--- src/rtl/pll_seq_pkg.sv ---
// Shared definitions for the PLL reset sequencer: FSM state encoding,
// default timing constants and a small elaboration-time helper.
package pll_seq_pkg;

  localparam int DEF_STABLE_CYCLES = 1024;
  localparam int DEF_STAGE_GAP     = 16;

  typedef enum logic [1:0] {
    WAIT_LOCK = 2'd0,
    STABLE    = 2'd1,
    RELEASE   = 2'd2,
    RUN       = 2'd3
  } seq_state_e;

  function automatic int max_int(input int a, input int b);
    return (a > b) ? a : b;
  endfunction

endpackage

--- src/rtl/sync2.sv ---
// Generic two-flop synchronizer with asynchronous active-high reset to 0.
module sync2 (
  input  logic clock,
  input  logic reset,
  input  logic i_d,
  output logic o_q
);

  logic r_meta;
  logic r_sync;

  always_ff @(posedge clock or posedge reset) begin
    if (reset) begin
      r_meta <= 1'b0;
      r_sync <= 1'b0;
    end else begin
      r_meta <= i_d;
      r_sync <= r_meta;
    end
  end

  assign o_q = r_sync;

endmodule

--- src/rtl/pll_reset_sequencer.sv ---
// Staged reset release behind the PLL lock, with lock-loss and soft-reset re-arm.
// Optional lock-loss counter output enabled by `define PLL_RESET_SEQ_LOSS_COUNT_EN.
module pll_reset_sequencer
  import pll_seq_pkg::*;
#(
  parameter  int STABLE_CYCLES = DEF_STABLE_CYCLES,
  parameter  int NUM_STAGES    = 3,
  parameter  int STAGE_GAP     = DEF_STAGE_GAP,
  localparam int CNT_W         = $clog2(max_int(STABLE_CYCLES, STAGE_GAP)) + 1
) (
  input  logic                  clock,
  input  logic                  reset,
  input  logic                  pll_lock,
  input  logic                  soft_req,
  output logic                  soft_ack,
  output logic [NUM_STAGES-1:0] rst_stage,
  output logic                  ready,
  output logic                  lock_lost
`ifdef PLL_RESET_SEQ_LOSS_COUNT_EN
  ,
  output logic [7:0]            loss_count
`endif
);

  localparam logic [CNT_W-1:0]      STABLE_CNT = CNT_W'(STABLE_CYCLES);
  localparam logic [CNT_W-1:0]      GAP_CNT    = CNT_W'(STAGE_GAP);
  localparam logic [CNT_W-1:0]      ONE_CNT    = CNT_W'(1);
  localparam logic [2:0]            LAST_IDX   = 3'(NUM_STAGES - 1);
  localparam logic [NUM_STAGES-1:0] ONE_STG    = NUM_STAGES'(1);

  seq_state_e            r_state, w_state_nxt;
  logic [CNT_W-1:0]      r_cnt, w_cnt_nxt;
  logic [2:0]            r_idx, w_idx_nxt;
  logic [NUM_STAGES-1:0] r_rst_stage, w_rst_nxt;
  logic                  r_ready, w_ready_nxt;
  logic                  r_soft_ack, w_ack_nxt;
  logic                  r_lock_lost, w_lost_nxt;
  logic                  r_soft_armed, w_armed_nxt;
  logic                  w_lock_s;
  logic                  w_running;

  sync2 u_lock_sync (
    .clock (clock),
    .reset (reset),
    .i_d   (pll_lock),
    .o_q   (w_lock_s)
  );

  assign w_running = (r_state == RELEASE) || (r_state == RUN);

  always_ff @(posedge clock or posedge reset) begin
    if (reset) begin
      r_state      <= WAIT_LOCK;
      r_cnt        <= '0;
      r_idx        <= '0;
      r_rst_stage  <= '1;
      r_ready      <= 1'b0;
      r_soft_ack   <= 1'b0;
      r_lock_lost  <= 1'b0;
      r_soft_armed <= 1'b1;
    end else begin
      r_state      <= w_state_nxt;
      r_cnt        <= w_cnt_nxt;
      r_idx        <= w_idx_nxt;
      r_rst_stage  <= w_rst_nxt;
      r_ready      <= w_ready_nxt;
      r_soft_ack   <= w_ack_nxt;
      r_lock_lost  <= w_lost_nxt;
      r_soft_armed <= w_armed_nxt;
    end
  end

  // Lock loss outranks the soft request, which outranks normal sequencing.
  always_comb begin
    w_state_nxt = r_state;
    w_cnt_nxt   = r_cnt;
    w_idx_nxt   = r_idx;
    w_rst_nxt   = r_rst_stage;
    w_ready_nxt = r_ready;
    w_ack_nxt   = 1'b0;
    w_lost_nxt  = r_lock_lost;
    w_armed_nxt = soft_req ? r_soft_armed : 1'b1;

    if (w_running && !w_lock_s) begin
      w_state_nxt = WAIT_LOCK;
      w_cnt_nxt   = '0;
      w_idx_nxt   = '0;
      w_rst_nxt   = '1;
      w_ready_nxt = 1'b0;
      w_lost_nxt  = 1'b1;
    end else if (w_running && soft_req && r_soft_armed) begin
      w_state_nxt = STABLE;
      w_cnt_nxt   = ONE_CNT;
      w_idx_nxt   = '0;
      w_rst_nxt   = '1;
      w_ready_nxt = 1'b0;
      w_ack_nxt   = 1'b1;
      w_armed_nxt = 1'b0;
    end else begin
      case (r_state)
        WAIT_LOCK: begin
          w_rst_nxt   = '1;
          w_ready_nxt = 1'b0;
          if (w_lock_s) begin
            w_state_nxt = STABLE;
            w_cnt_nxt   = ONE_CNT;
          end
        end
        STABLE: begin
          if (!w_lock_s) begin
            w_state_nxt = WAIT_LOCK;
            w_cnt_nxt   = '0;
          end else if (r_cnt == STABLE_CNT) begin
            w_rst_nxt = r_rst_stage & ~ONE_STG;
            w_idx_nxt = 3'd1;
            w_cnt_nxt = ONE_CNT;
            if (NUM_STAGES == 1) begin
              w_state_nxt = RUN;
              w_ready_nxt = 1'b1;
            end else begin
              w_state_nxt = RELEASE;
            end
          end else begin
            w_cnt_nxt = r_cnt + ONE_CNT;
          end
        end
        RELEASE: begin
          if (r_cnt == GAP_CNT) begin
            w_rst_nxt = r_rst_stage & ~(ONE_STG << r_idx);
            w_idx_nxt = r_idx + 3'd1;
            w_cnt_nxt = ONE_CNT;
            if (r_idx == LAST_IDX) begin
              w_state_nxt = RUN;
              w_ready_nxt = 1'b1;
            end
          end else begin
            w_cnt_nxt = r_cnt + ONE_CNT;
          end
        end
        RUN: begin
        end
        default: begin
          w_state_nxt = WAIT_LOCK;
        end
      endcase
    end
  end

  assign soft_ack  = r_soft_ack;
  assign rst_stage = r_rst_stage;
  assign ready     = r_ready;
  assign lock_lost = r_lock_lost;

`ifdef PLL_RESET_SEQ_LOSS_COUNT_EN
  logic [7:0] r_loss_count;
  logic       w_loss_evt;

  assign w_loss_evt = w_running && !w_lock_s;

  always_ff @(posedge clock or posedge reset) begin
    if (reset) begin
      r_loss_count <= '0;
    end else if (w_loss_evt && (r_loss_count != 8'hFF)) begin
      r_loss_count <= r_loss_count + 8'd1;
    end
  end

  assign loss_count = r_loss_count;
`endif

endmodule

--- config.mk ---
export PLATFORM = ihp-sg13g2
export DESIGN_NAME = pll_reset_sequencer
export DESIGN_NICKNAME = d
export VERILOG_FILES = /design/src/rtl/pll_seq_pkg.sv /design/src/rtl/sync2.sv /design/src/rtl/pll_reset_sequencer.sv
export SDC_FILE = /design/constraint.sdc
export NUM_CORES = 1
export LEC_CHECK = 0
export ABC_AREA = 1
export BUFFER_PORTS_ARGS = -buffer_cell sg13g2_buf_2
export CAP_MARGIN = 20
export CORE_UTILIZATION = 60
export DETAILED_ROUTE_END_ITERATION = 8
export HOLD_SLACK_MARGIN = 0.03
export PLACE_DENSITY = 0.88
export SETUP_SLACK_MARGIN = 0.05
export SYNTH_ARGS = -nofsm -noshare
export SYNTH_HDL_FRONTEND = slang
export SYNTH_HIERARCHICAL = 1
export SYNTH_SLANG_ARGS = --single-unit
--- constraint.sdc ---
create_clock -name clock -period 2 [get_ports clock]
set_clock_uncertainty 0.1 [all_clocks]
set_input_delay 0.3 -clock clock [delete_from_list [all_inputs] [get_ports clock]]
set_output_delay 0.3 -clock clock [all_outputs]
set_load 0.02 [all_outputs]
# After elaboration in Yosys (flattened, before gate mapping)

Cells that the tools add are included.

Reductions and logical operators: 15
Bitwise operators: 2
Shift-type cells: 1
Equal/unequal tests: 13
Add/subtract/negate cells: 2
Multiplexer cells: 37

Operator list:

| kind                    | count |
|---|---|
| $mux W11                | 6 |
| $pmux W11 S3            | 1 |
| $mux W3                 | 8 |
| $mux W2                 | 7 |
| $add A11 B1 Y11 const B | 1 |
| $eq A11 B11 Y1 const B  | 1 |
| $eq A11 B5 Y1 const B   | 1 |
| $mux W1                 | 11 |
| $pmux W3 S3             | 1 |
| $ne A4 B1 Y1 const B    | 2 |
| $ne A4 B3 Y1 const B    | 2 |
| $reduce_and A4 Y1       | 2 |
| $reduce_bool A4 Y1      | 2 |
| $pmux W2 S3             | 1 |
| $pmux W3 S2             | 1 |
| $reduce_and A3 Y1       | 2 |
| $ne A5 B5 Y1 const B    | 1 |
| $reduce_and A5 Y1       | 1 |
| $reduce_bool A5 Y1      | 1 |
| $eq A2 B2 Y1 const B    | 2 |
| $ne A4 B4 Y1 const B    | 1 |
| $add A3 B1 Y3 const B   | 1 |
| $and A3 B3 Y3           | 1 |
| $eq A3 B2 Y1 const B    | 1 |
| other kinds (10)        | 12 |

Input port bits: 4
Bits in registers: 25
Output and inout bits: 6
Logic and storage cells: 81

# Longest topological paths before layout

Gate-level depths: netlist (run 1).

Word-level depth: 7
Depth in mapped cells: 10
Depth with buffers taken out: 10

# By module

Netlist (run 1), hierarchy kept.

By module, submodules not included:

| module              | cells an instance | times used | sequential area each (um2) | area each (um2) |
|---|---|---|---|---|
| pll_reset_sequencer | 179               | 1          | 1126.7                     | 2422.1 |
| sync2               | 3                 | 1          | 98.0                       | 105.2 |

# Least setup slack after synthesis (run 1)

Ideal clock, no wire load.

Path kind: input port to flip-flop
Start: input soft_req
End: register r_cnt[10]
Stages: 7
Buffers on the path: 1
Arrival: 0.923 ns
Data required time: 1.776 ns
Library setup time: 0.124 ns
Path slack: 0.853 ns
Path through: nand3_1 > nand3_1 > nand2_1 > nand2_2 > buf_2 > nand4_1 > a21oi_1

Longest elaborated chain between the ends: 4
Elaborated cells on any way between the ends: 7
Classes of those cells: eq/ne: 1; mux: 2; reduce/logical: 4

Ends and longest elaborated chain:

| what                                                    | RTL line                  | RTL |
|---|---|---|
| from (decl)                                             | pll_reset_sequencer.sv:14 | `input logic soft_req,` |
| $logic_and A1 B1 Y1 (*) (2 in a row)                    | pll_reset_sequencer.sv:91 | `end else if (w_running && soft_req && r_soft_armed) begin` |
| $ne A4 B3 Y1 (no line), or another cell as far along    | -                         |  |
| $reduce_and A2 Y1 (no line) or $mux W11 (tied branches) | -                         |  |
| to (signal assigned)                                    | pll_reset_sequencer.sv:63 | `r_cnt <= w_cnt_nxt;` |
| to (decl)                                               | pll_reset_sequencer.sv:32 | `logic [CNT_W-1:0] r_cnt, w_cnt_nxt;` |

Mark *: on every way between the ends. The rest lies on a longest branch, timed or not.
A chain may end at the register's enable or synchronous reset.

# Worst setup path in the final report (run 1)

Start: register r_state[1]
End: register r_cnt[10]

Longest elaborated chain between the ends: 6
Elaborated cells on any way between the ends: 14
Classes of those cells: eq/ne: 4; mux: 3; reduce/logical: 7

Ends and longest elaborated chain:

| what                                                    | RTL line                                              | RTL |
|---|---|---|
| from (decl)                                             | pll_reset_sequencer.sv:31                             | `seq_state_e r_state, w_state_nxt;` |
| from (signal assigned)                                  | pll_reset_sequencer.sv:62                             | `r_state <= w_state_nxt;` |
| $eq A2 B2 Y1 (on tied branches)                         | pll_reset_sequencer.sv:49, pll_reset_sequencer.sv:100 |  |
| $logic_or A1 B1 Y1                                      | pll_reset_sequencer.sv:49                             | `assign w_running = (r_state == RELEASE) \|\| (r_state == RUN);` |
| $logic_and A1 B1 Y1 (2 in a row)                        | pll_reset_sequencer.sv:91                             |  |
| $ne A4 B3 Y1 (no line), or another cell as far along    | -                                                     |  |
| $reduce_and A2 Y1 (no line) or $mux W11 (tied branches) | -                                                     |  |

Parallel ways exist; a longest one is shown, timed or not.

==> metrics.yaml, run 1 <==
grt_antenna_before_repair: 0
cts_tree: "done"
routed_wirelength_um: 4050
nNetsFinal: 206
yosys_warnings: 4
areaGrowthSynthToFinish_pct: 6.75
cts_root_buf: "buf_2"
worstSetupEndpointType: "register"
rows: 16
fp.dieH_um: 99.9
ys_ff_latch: 25
taps: 0
coreArea_um2: 3890
postCtsSetupRepairBufs: 0
setup_viol: 0
syn-num-nets: 186
route.detailed.drc: 0
layout_commonest_cell: "nand2_1"
final_cell_mix: "nand2_1 (39), inv_1 (25), dfrbpq_1 (25), nand3_1 (16), nor2_1 (15)"
viasPerCell: 6.10
swShare_pct: 33.7
grt_pass1_vias: 1175
cts_hold_buf: 0
gp_congestion: 0.495
leakage_nw: 87.0
diodes: 0
crit_type: "register to register"
grt_setup_unrepaired: "false"
ant_nets: 0
p_total_mw: 1.63
grt_usage_pct: 6.06
die_area_um2: 9980
clk_pin_slew_ns: 0.09
worstSkewPairLatency_ns: 0.21
cap_violations: 0
ys_types: 23
min_path_type: "primary input to register"
comb_power_share_pct: 36.1
cp_max_fo: 8
p_int_mw: 1.08
drtIter0Drc: 77
gr-usage-metal3_pct: 9.61
avgSynthCellArea_um2: 13.9
num_vias: 1239
finalHoldViolCount: 0
synth_area_leaders: "dfrbpq_1 (48%), nand2_1 (11%), nand3_1 (5.7%)"
dr.pass1.iters: 4
synth.top_cell.area_share_pct: 48.5
die_w_um: 99.9
seq_power_share_pct: 54.1
start_util_pct: 65.0
maxSlewHeadroom_pct: 88.1
portBuffers: 9
syn-cell-area_um2: 2530
power_density_nw_per_um2: 605
power_switching_mw: 0.551
yosysSeqAreaShare_pct: 48.5
grt_use_metal2_pct: 15.3
layout_min_cycle_time_ns: 1.46
cts_resized: 0
clock_tree.buffer_depth: 2
wire_per_inst_um: 20.0
vdd_drop_max_uv: 7380
hpwl_um: 3280
grt_pass1_wl_um: 6590
cp.arrival_ns: 1.45
numCtsBuffers: 5
tns_ns: 0
worstMarginPinSlew_ns: 0.300
grt_max_degree: 9
pwr-share-clk_pct: 9.9
slew_violations: 0
fin_crit_sh_pct: 72.9
drv_fanout: 0
fmax_ghz: 0.686
syn_inst: 182
clock_sinks: 25
r2r_slack_ns: 0.54
outcome: "completed"
gr-total-overflow: 0
worstPathRequired_ns: 2.00
top_usage_layer: "Metal2"
layout-drive-gt1-share_pct: 16.3
io_pins: 10
htree_levels: 2
use_metal4_pct: 0
crit_path_start_kind: "register"
yosys.area.top_type: "dfrbpq_1"
[through the flow]
step	cell area (um2)	cells	utilization, %	hold slack [ns]	setup WS (ns)
after floorplan	2530	182	-	0.0836	0.853
after global placement	2640	195	67.8	0.0853	0.549
after detailed placement	2640	195	67.8	0.0909	0.439
after CTS	2700	203	69.4	0.0684	0.550
after global routing	2700	203	69.4	0.0422	0.401
final	2700	203	69.4	0.0794	0.542
[area by class of cell]
cell class / count / area [um2]
Sequential cell: 25 / 1220
Clock inverter: 3 / 16.3
Multi-Input combinational cell: 124 / 1080
Inverter: 32 / 210
Fill cell: 194 / 1190
Clock buffer: 5 / 45.4
Timing Repair Buffer: 14 / 118
[power groups by stage]
stage / Clock (mW) / Sequential, mW / Combinational, mW
after floorplan: 0 / 0.884 / 0.441
after global placement: 0 / 0.892 / 0.558
after detailed placement: 0 / 0.897 / 0.580
after CTS: 0.163 / 0.882 / 0.584
after global routing: 0.183 / 0.892 / 0.658
final: 0.161 / 0.883 / 0.589
[critical path, stage by stage (launching register included)]
cell and delay [ns]:
dfrbpq_1 0.24, nand2_1 0.17, nand3_1 0.14, nand2_1 0.08, nand2_2 0.06, buf_1 0.13
buf_1 0.18, nand4_1 0.15, a21oi_1 0.10
[registers in the layout, indices dropped and copies added (netlist names)]
register	count
r_cnt	11
lock_lost	1
rst_stage	3
u_lock_sync/o_q	1
soft_ack	1
r_soft_armed	1
r_state	2
u_lock_sync/r_meta	1
r_idx	3
ready	1
[routing by layer]
metal   wire (um)  part of all wire (%)
Metal2       2090                    52
Metal5          0                     0
Metal4        211                   5.2
Metal3       1750                    43
[kinds of logic after synthesis]
group,share of synthesized area (%)
flip-flops,48.5
buffers and inverters,8.69
XOR/XNOR,0.574
AND/OR/NAND/NOR,32.4
AO/OA/AOI/OAI,9.83
[synthesized netlist by cell type (all sizes together)]
library cell,n
a21o,1
nor3,3
nand2,43
nor2b,2
a21oi,11
a22oi,2
and3,2
xor2,1
o21ai,12
nand3,16
nand4,7
nand2b,4
nand3b,1
dfrbpq,25
buf,1
nor2,19
inv,32
[final timing paths]
path | startpoint | end | cells past startpoint
worst min register to register | u_lock_sync/r_meta$_DFF_PP0_ | u_lock_sync/o_q$_DFF_PP0_ | 0
worst max-delay path | r_state[1]$_DFFE_PP0P_ | r_cnt[10]$_DFFE_PP0P_ | 8
worst min-delay path | pll_lock | u_lock_sync/r_meta$_DFF_PP0_ | 1
min in group asynchronous | reset | u_lock_sync/o_q$_DFF_PP0_ | 2
max in group asynchronous | reset | r_cnt[0]$_DFFE_PP0P_ | 4
worst max register to register | r_state[1]$_DFFE_PP0P_ | r_cnt[10]$_DFFE_PP0P_ | 8
Note: power is estimated with default switching activity, not from simulation.
==> run 2: changes to the inputs <==
--- a/config.mk
+++ b/config.mk
@@ -8,10 +8,11 @@
 export ABC_AREA = 1
 export BUFFER_PORTS_ARGS = -buffer_cell sg13g2_buf_2
 export CAP_MARGIN = 20
-export CORE_UTILIZATION = 60
+export CORE_ASPECT_RATIO = 0.9
+export CORE_UTILIZATION = 59
 export DETAILED_ROUTE_END_ITERATION = 8
 export HOLD_SLACK_MARGIN = 0.03
-export PLACE_DENSITY = 0.88
+export PLACE_DENSITY = 0.86
 export SETUP_SLACK_MARGIN = 0.05
 export SYNTH_ARGS = -nofsm -noshare
 export SYNTH_HDL_FRONTEND = slang
==> constraint.sdc (replaced) <==
create_clock -name clock -period 1.4 [get_ports clock]
set_clock_uncertainty 0.1 [all_clocks]
set_input_delay 0.21 -clock clock [delete_from_list [all_inputs] [get_ports clock]]
set_output_delay 0.21 -clock clock [all_outputs]
set_load 0.02 [all_outputs]
==> run 2 against run 1 <==
Routed wire length is 2.2% higher. Critical path type unchanged. Final cell count is 3.9% higher. Global-route usage hardly changed. Final area is 3.0% higher. Via count is 5.6% higher. Non-clock buffer count is 8 higher.
==> metrics.yaml, run 2 (synthesized netlist as in run 1, its figures left out) <==
rows: 16  # unchanged
final_cell_mix: "nand2_1 (38), inv_1 (25), dfrbpq_1 (24), nand3_1 (16)"  # was nand2_1 (39), inv_1 (25), dfrbpq_1 (25), nand3_1 (16), nor2_1 (15)
setup_viol: 0  # unchanged
maxSlewHeadroom_pct: 90.7  # was 88.1%
crit_type: "register to register"  # unchanged
gr-total-overflow: 0  # unchanged
vdd_drop_max_uv: 8500  # was 7380 uV
hpwl_um: 3170  # was 3280 um
crit_path_start_kind: "register"  # unchanged
cp.arrival_ns: 1.26  # was 1.45 ns
pre_cts_ws_ns: 0.143  # was 0.439 ns
die_area_um2: 10100  # was 9980 um2
ant_nets: 0  # unchanged
wire_per_inst_um: 19.6  # was 20.0 um
htree_levels: 2  # unchanged
grt_setup_unrepaired: "false"  # unchanged
cp_max_fo: 6  # was 8
layout_min_cycle_time_ns: 1.28  # was 1.46 ns
power_density_nw_per_um2: 854  # was 605 nW/um2
tns_ns: 0  # unchanged
num_vias: 1309  # was 1239
fmax_ghz: 0.783  # was 0.686 GHz
taps: 0  # unchanged
portBuffers: 9  # unchanged
drv_fanout: 0  # unchanged
cts_tree: "done"  # unchanged
clock_tree.buffer_depth: 2  # unchanged
drtIter0Drc: 86  # was 77
finalHoldViolCount: 0  # unchanged
die_w_um: 104  # was 99.9 um
viasPerCell: 6.20  # was 6.10
layout_setup_ws_ns: 0.123  # was 0.542 ns
largest_register_ff_count: 11  # unchanged
worstSetupEndpointType: "register"  # unchanged
gp_congestion: 0.463  # was 0.495
clock_sinks: 25  # unchanged
worstMarginPinSlew_ns: 0.234  # was 0.300 ns
areaGrowthSynthToFinish_pct: 9.98  # was 6.75%
fp.dieH_um: 97.1  # was 99.9 um
coreArea_um2: 4150  # was 3890 um2
outcome: "completed"  # unchanged
min_path_type: "primary input to register"  # unchanged
grt_antenna_before_repair: 0  # unchanged
nNetsFinal: 214  # was 206
grt_pass1_vias: 1222  # was 1175
diodes: 0  # unchanged
grt_max_degree: 9  # unchanged
dr.pass1.iters: 4  # unchanged
routed_wirelength_um: 4140  # was 4050 um
cap_violations: 0  # unchanged
numCtsBuffers: 5  # unchanged
cts_root_buf: "buf_2"  # unchanged
clk_pin_slew_ns: 0.08  # was 0.09 ns
fin_crit_sh_pct: 91.2  # was 72.9%
worstPathRequired_ns: 1.38  # was 2.00 ns
grt_usage_pct: 6.03  # was 6.06%
top_register: "r_cnt"  # unchanged
layout-drive-gt1-share_pct: 17.5  # was 16.3%
worstSkewPairLatency_ns: 0.20  # was 0.21 ns
io_pins: 10  # unchanged
slew_violations: 0  # unchanged
grt_pass1_wl_um: 6850  # was 6590 um
route.detailed.drc: 0  # unchanged
leakage_nw: 100  # was 87.0 nW
layout_commonest_cell: "nand2_1"  # unchanged
start_util_pct: 60.9  # was 65.0%
run 2: changes by cell type in the layout (fill, tap and decap cells not counted), sizes merged:
cell,change
dlygate4sd3,+1
buf,+7
run 2: power by group:
group	internal (mW)	switching (mW)	total (mW)
Combinational	0.318	0.563	0.881
Clock	0.0784	0.150	0.228
Sequential	1.18	0.0843	1.26
run 2: final cells by class:
type                            instances  area (um2)
Clock buffer                            5        45.4
Clock inverter                          3        16.3
Sequential cell                        25        1230
Fill cell                             201        1370
Multi-Input combinational cell        124        1090
Inverter                               32         210
Timing Repair Buffer                   22         194
run 2: what timing repair did:
item | in CTS | in global routing
setup endpoints to repair | 0 | 14
resized for setup | 0 | 2
hold buffers | 1 | 0
endpoints found under the hold margin | 1 | 0
setup buffers | 0 | 6
run 2: final timing paths:
path	start	end	slack, ns	cells past startpoint
min	soft_req	r_soft_armed$_DFF_PP1_	0.1	2
max in group asynchronous	reset	r_cnt[8]$_DFFE_PP0P_	0.65	3
max	r_cnt[7]$_DFFE_PP0P_	r_idx[2]$_DFFE_PP0P_	0.12	8
min reg2reg	u_lock_sync/r_meta$_DFF_PP0_	u_lock_sync/o_q$_DFF_PP0_	0.11	0
max reg2reg	r_cnt[7]$_DFFE_PP0P_	r_idx[2]$_DFFE_PP0P_	0.12	8
min in group asynchronous	reset	u_lock_sync/r_meta$_DFF_PP0_	0.12	2
run 2: worst max-delay path: stages (launching register included):
cell	delay, ns
dfrbpq_1	0.25
inv_8	0.04
nand3_1	0.09
nor2_2	0.12
nand2_2	0.07
o21ai_1	0.19
nand3_1	0.17
nand2_1	0.06
nand2_1	0.06
run 2: through the flow:
step / hold WS [ns] / cells / power [mW] / util, % / cell area, um2
after detailed placement: 0.0880 / 196 / 2.11 / 63.7 / 2650
after floorplan: 0.0836 / 182 / 1.89 / - / 2530
after global routing: 0.0808 / 211 / 2.53 / 67.0 / 2780
after global placement: 0.0871 / 196 / 2.08 / 63.7 / 2650
final: 0.0997 / 211 / 2.37 / 67.0 / 2780
after CTS: 0.0909 / 205 / 2.33 / 65.6 / 2720
run 2: routing by layer:
layer   share of wire, %  track usage (%)  wire [um]
Metal2                49             15.1       2020
Metal3                45             9.66       1870
Metal4               6.2           0.0982        256
Metal5                 0                0          0
==> run 3: changes to the inputs <==
--- a/config.mk
+++ b/config.mk
@@ -13,7 +13,7 @@
 export DETAILED_ROUTE_END_ITERATION = 8
 export HOLD_SLACK_MARGIN = 0.03
 export PLACE_DENSITY = 0.86
-export SETUP_SLACK_MARGIN = 0.05
+export SETUP_SLACK_MARGIN = 0.4
 export SYNTH_ARGS = -nofsm -noshare
 export SYNTH_HDL_FRONTEND = slang
 export SYNTH_HIERARCHICAL = 1
==> run 3 against run 2 <==
Routed wire length rose by 29%. Register-to-register slack worse by 0.02 ns. First-iteration DRC count increased by 65%. Setup slack worse by 0.023 ns. Final cell count increased by 20%. Utilization is 11 points higher. Sequential power about the same. Clock power grew 2%. Fmax decreased by 1.8%. Non-clock buffer count up 43. Hold slack is essentially flat. Via count grew 20%.
==> metrics.yaml, run 3 (synthesized netlist as in run 1, its figures left out) <==
cp_slowest_stage_delay_ns: 0.23  # was 0.25 ns
grt_pass1_vias: 1454  # was 1222
grt_usage_pct: 7.38  # was 6.03%
worstSetupEndpointType: "register"  # unchanged
cp.arrival_ns: 1.28  # was 1.26 ns
tns_ns: 0  # unchanged
diodes: 0  # unchanged
worstPathRequired_ns: 1.38  # about the same
grt_max_degree: 9  # unchanged
rows: 16  # unchanged
setup_viol: 0  # unchanged
nFillCells: 145  # was 201
htree_levels: 2  # unchanged
cp-startpoint: "r_cnt[5]$_DFFE_PP0P_"  # was r_cnt[7]$_DFFE_PP0P_
crit_path_start_kind: "register"  # unchanged
clock_sinks: 25  # unchanged
grt_setup_unrepaired: "true"  # was false
maxSlewHeadroom_pct: 91.2  # was 90.7%
finalHoldViolCount: 0  # unchanged
worstMarginPinSlew_ns: 0.220  # was 0.234 ns
layout_commonest_cell: "buf_1"  # was nand2_1
die_w_um: 104  # unchanged
clk_pin_slew_ns: 0.08  # about the same
taps: 0  # unchanged
fp.dieH_um: 97.1  # unchanged
min_path_type: "primary input to asynchronous set/reset pin"  # was primary input to register
routed_wirelength_um: 5350  # was 4140 um
cts_tree: "done"  # unchanged
area.sequential_um2: 1240  # was 1230 um2
crit_type: "register to register"  # unchanged
nNetsFinal: 257  # was 214
fin_crit_sh_pct: 92.9  # was 91.2%
dr.pass1.iters: 4  # unchanged
layout_min_cycle_time_ns: 1.30  # was 1.28 ns
vdd_drop_max_uv: 13900  # was 8500 uV
route.detailed.drc: 0  # unchanged
cap_violations: 0  # unchanged
final_cell_mix: "buf_1 (45), nand2_1 (28), inv_1 (21), buf_2 (21), nand3_1 (16)"  # was nand2_1 (38), inv_1 (25), dfrbpq_1 (24), nand3_1 (16)
gp_congestion: 0.474  # was 0.463
drv_fanout: 0  # unchanged
leakage_nw: 85.0  # was 100 nW
fmax_ghz: 0.769  # was 0.783 GHz
num_vias: 1571  # was 1309
viasPerCell: 6.19  # was 6.20
ant_nets: 0  # unchanged
hpwl_um: 2970  # was 3170 um
slowest_stage: "dfrbpq_1"  # unchanged
areaGrowthSynthToFinish_pct: 27.6  # was 9.98%
grt_pass1_wl_um: 8320  # was 6850 um
io_pins: 10  # unchanged
crit_chain: "inv_2 > nand2_1 > nor2_2 > buf_1 > nand3_1 > nand2_1 > nand3_1 > o21ai_1"  # was inv_8 > nand3_1 > nor2_2 > nand2_2 > o21ai_1 > nand3_1 > nand2_1 > nand2_1
layout-drive-gt1-share_pct: 29.9  # was 17.5%
outcome: "completed"  # unchanged
top_register: "r_cnt"  # unchanged
cts_root_buf: "buf_2"  # unchanged
drtIter0Drc: 142  # was 86
worstReg2RegStart: "r_cnt[5]$_DFFE_PP0P_"  # was r_cnt[7]$_DFFE_PP0P_
cp_max_fo: 3  # was 6
die_area_um2: 10100  # unchanged
rr_endpoint: "r_state[0]$_DFFE_PP0P_"  # was r_idx[2]$_DFFE_PP0P_
worstRegToRegCells: 8  # unchanged
portBuffers: 9  # unchanged
slew_violations: 0  # unchanged
r2r_slack_ns: 0.1  # was 0.12 ns
multi_input_area_um2: 1150  # was 1090 um2
crit_end: "r_state[0]$_DFFE_PP0P_"  # was r_idx[2]$_DFFE_PP0P_
power_density_nw_per_um2: 858  # was 854 nW/um2
coreArea_um2: 4150  # unchanged
largest_register_ff_count: 11  # unchanged
numCtsBuffers: 5  # unchanged
whs_ns: 0.0998  # was 0.0997 ns
gr-total-overflow: 0  # unchanged
worstSkewPairLatency_ns: 0.21  # was 0.20 ns
start_util_pct: 60.9  # unchanged
wire_per_inst_um: 21.1  # was 19.6 um
clock_tree.buffer_depth: 2  # unchanged
grt_antenna_before_repair: 0  # unchanged
==> run 3: metrics by stage <==
stage | instances | worst slack (ns) | total power [mW] | utilization (%) | area (um2)
after global placement | 195 | 0.172 | 2.11 | 64.4 | 2670
final | 254 | 0.0996 | 2.77 | 77.7 | 3220
after CTS | 245 | 0.246 | 2.62 | 75.6 | 3140
after global routing | 254 | 0.0552 | 2.92 | 77.7 | 3220
after detailed placement | 195 | 0.0934 | 2.13 | 64.4 | 2670
after floorplan | 182 | 0.310 | 1.96 | - | 2580
==> run 3: per-layer routing <==
metal	vias to the layer above	share of wire [%]	wire length, um	global-route usage, %
Metal3	138	40	2150	10.6
Metal2	685	47	2530	19.6
Metal5	-	0	0	0
Metal4	0	13	675	0.638
Metal1	748	-	-	-
==> run 3: worst max-delay path, delay by kind of cell (launching register included) <==
kind                   cells  cell delay (ns)
and+or+nand+nor            5             0.53
DFF                        1             0.23
buffers and inverters      2             0.16
AOI/OAI and AO/OA          1             0.13
==> run 3: worst min-delay path by stage <==
| stage | slack (ns) | startpoint | to |
|---|---|---|---|
| after global placement | 0.09 | u_lock_sync/r_meta$_DFF_PP0_ | u_lock_sync/o_q$_DFF_PP0_ |
| after global routing | 0.08 | reset | u_lock_sync/r_meta$_DFF_PP0_ |
| final | 0.1 | reset | u_lock_sync/r_meta$_DFF_PP0_ |
| after floorplan | 0.08 | u_lock_sync/r_meta$_DFF_PP0_ | u_lock_sync/o_q$_DFF_PP0_ |
| after detailed placement | 0.1 | u_lock_sync/r_meta$_DFF_PP0_ | u_lock_sync/o_q$_DFF_PP0_ |
| after CTS | 0.1 | reset | u_lock_sync/r_meta$_DFF_PP0_ |
==> run 3: area by class of cell <==
cell class,instances,share of cell area (%)
sequential,25,38.6
inverter,32,6.75
timing repair buffer,65,17.1
clock inverter,3,0.506
clock buffer,5,1.41
multi-input combinational,124,35.7
==> run 3: repair_timing <==
item                       4_1_cts  5_1_grt
setup endpoints to repair       20       21
gates resized for setup         20        7
pin swaps                       18       10
hold endpoints to repair         1        0
hold buffers                     1        0
setup buffers                   41        9
gates cloned                     0        0
==> run 3: where the power goes <==
group	total (mW)	internal, mW	switching, mW
clock	0.232	0.0783	0.153
combinational	1.26	0.533	0.727
sequential	1.27	1.19	0.0831
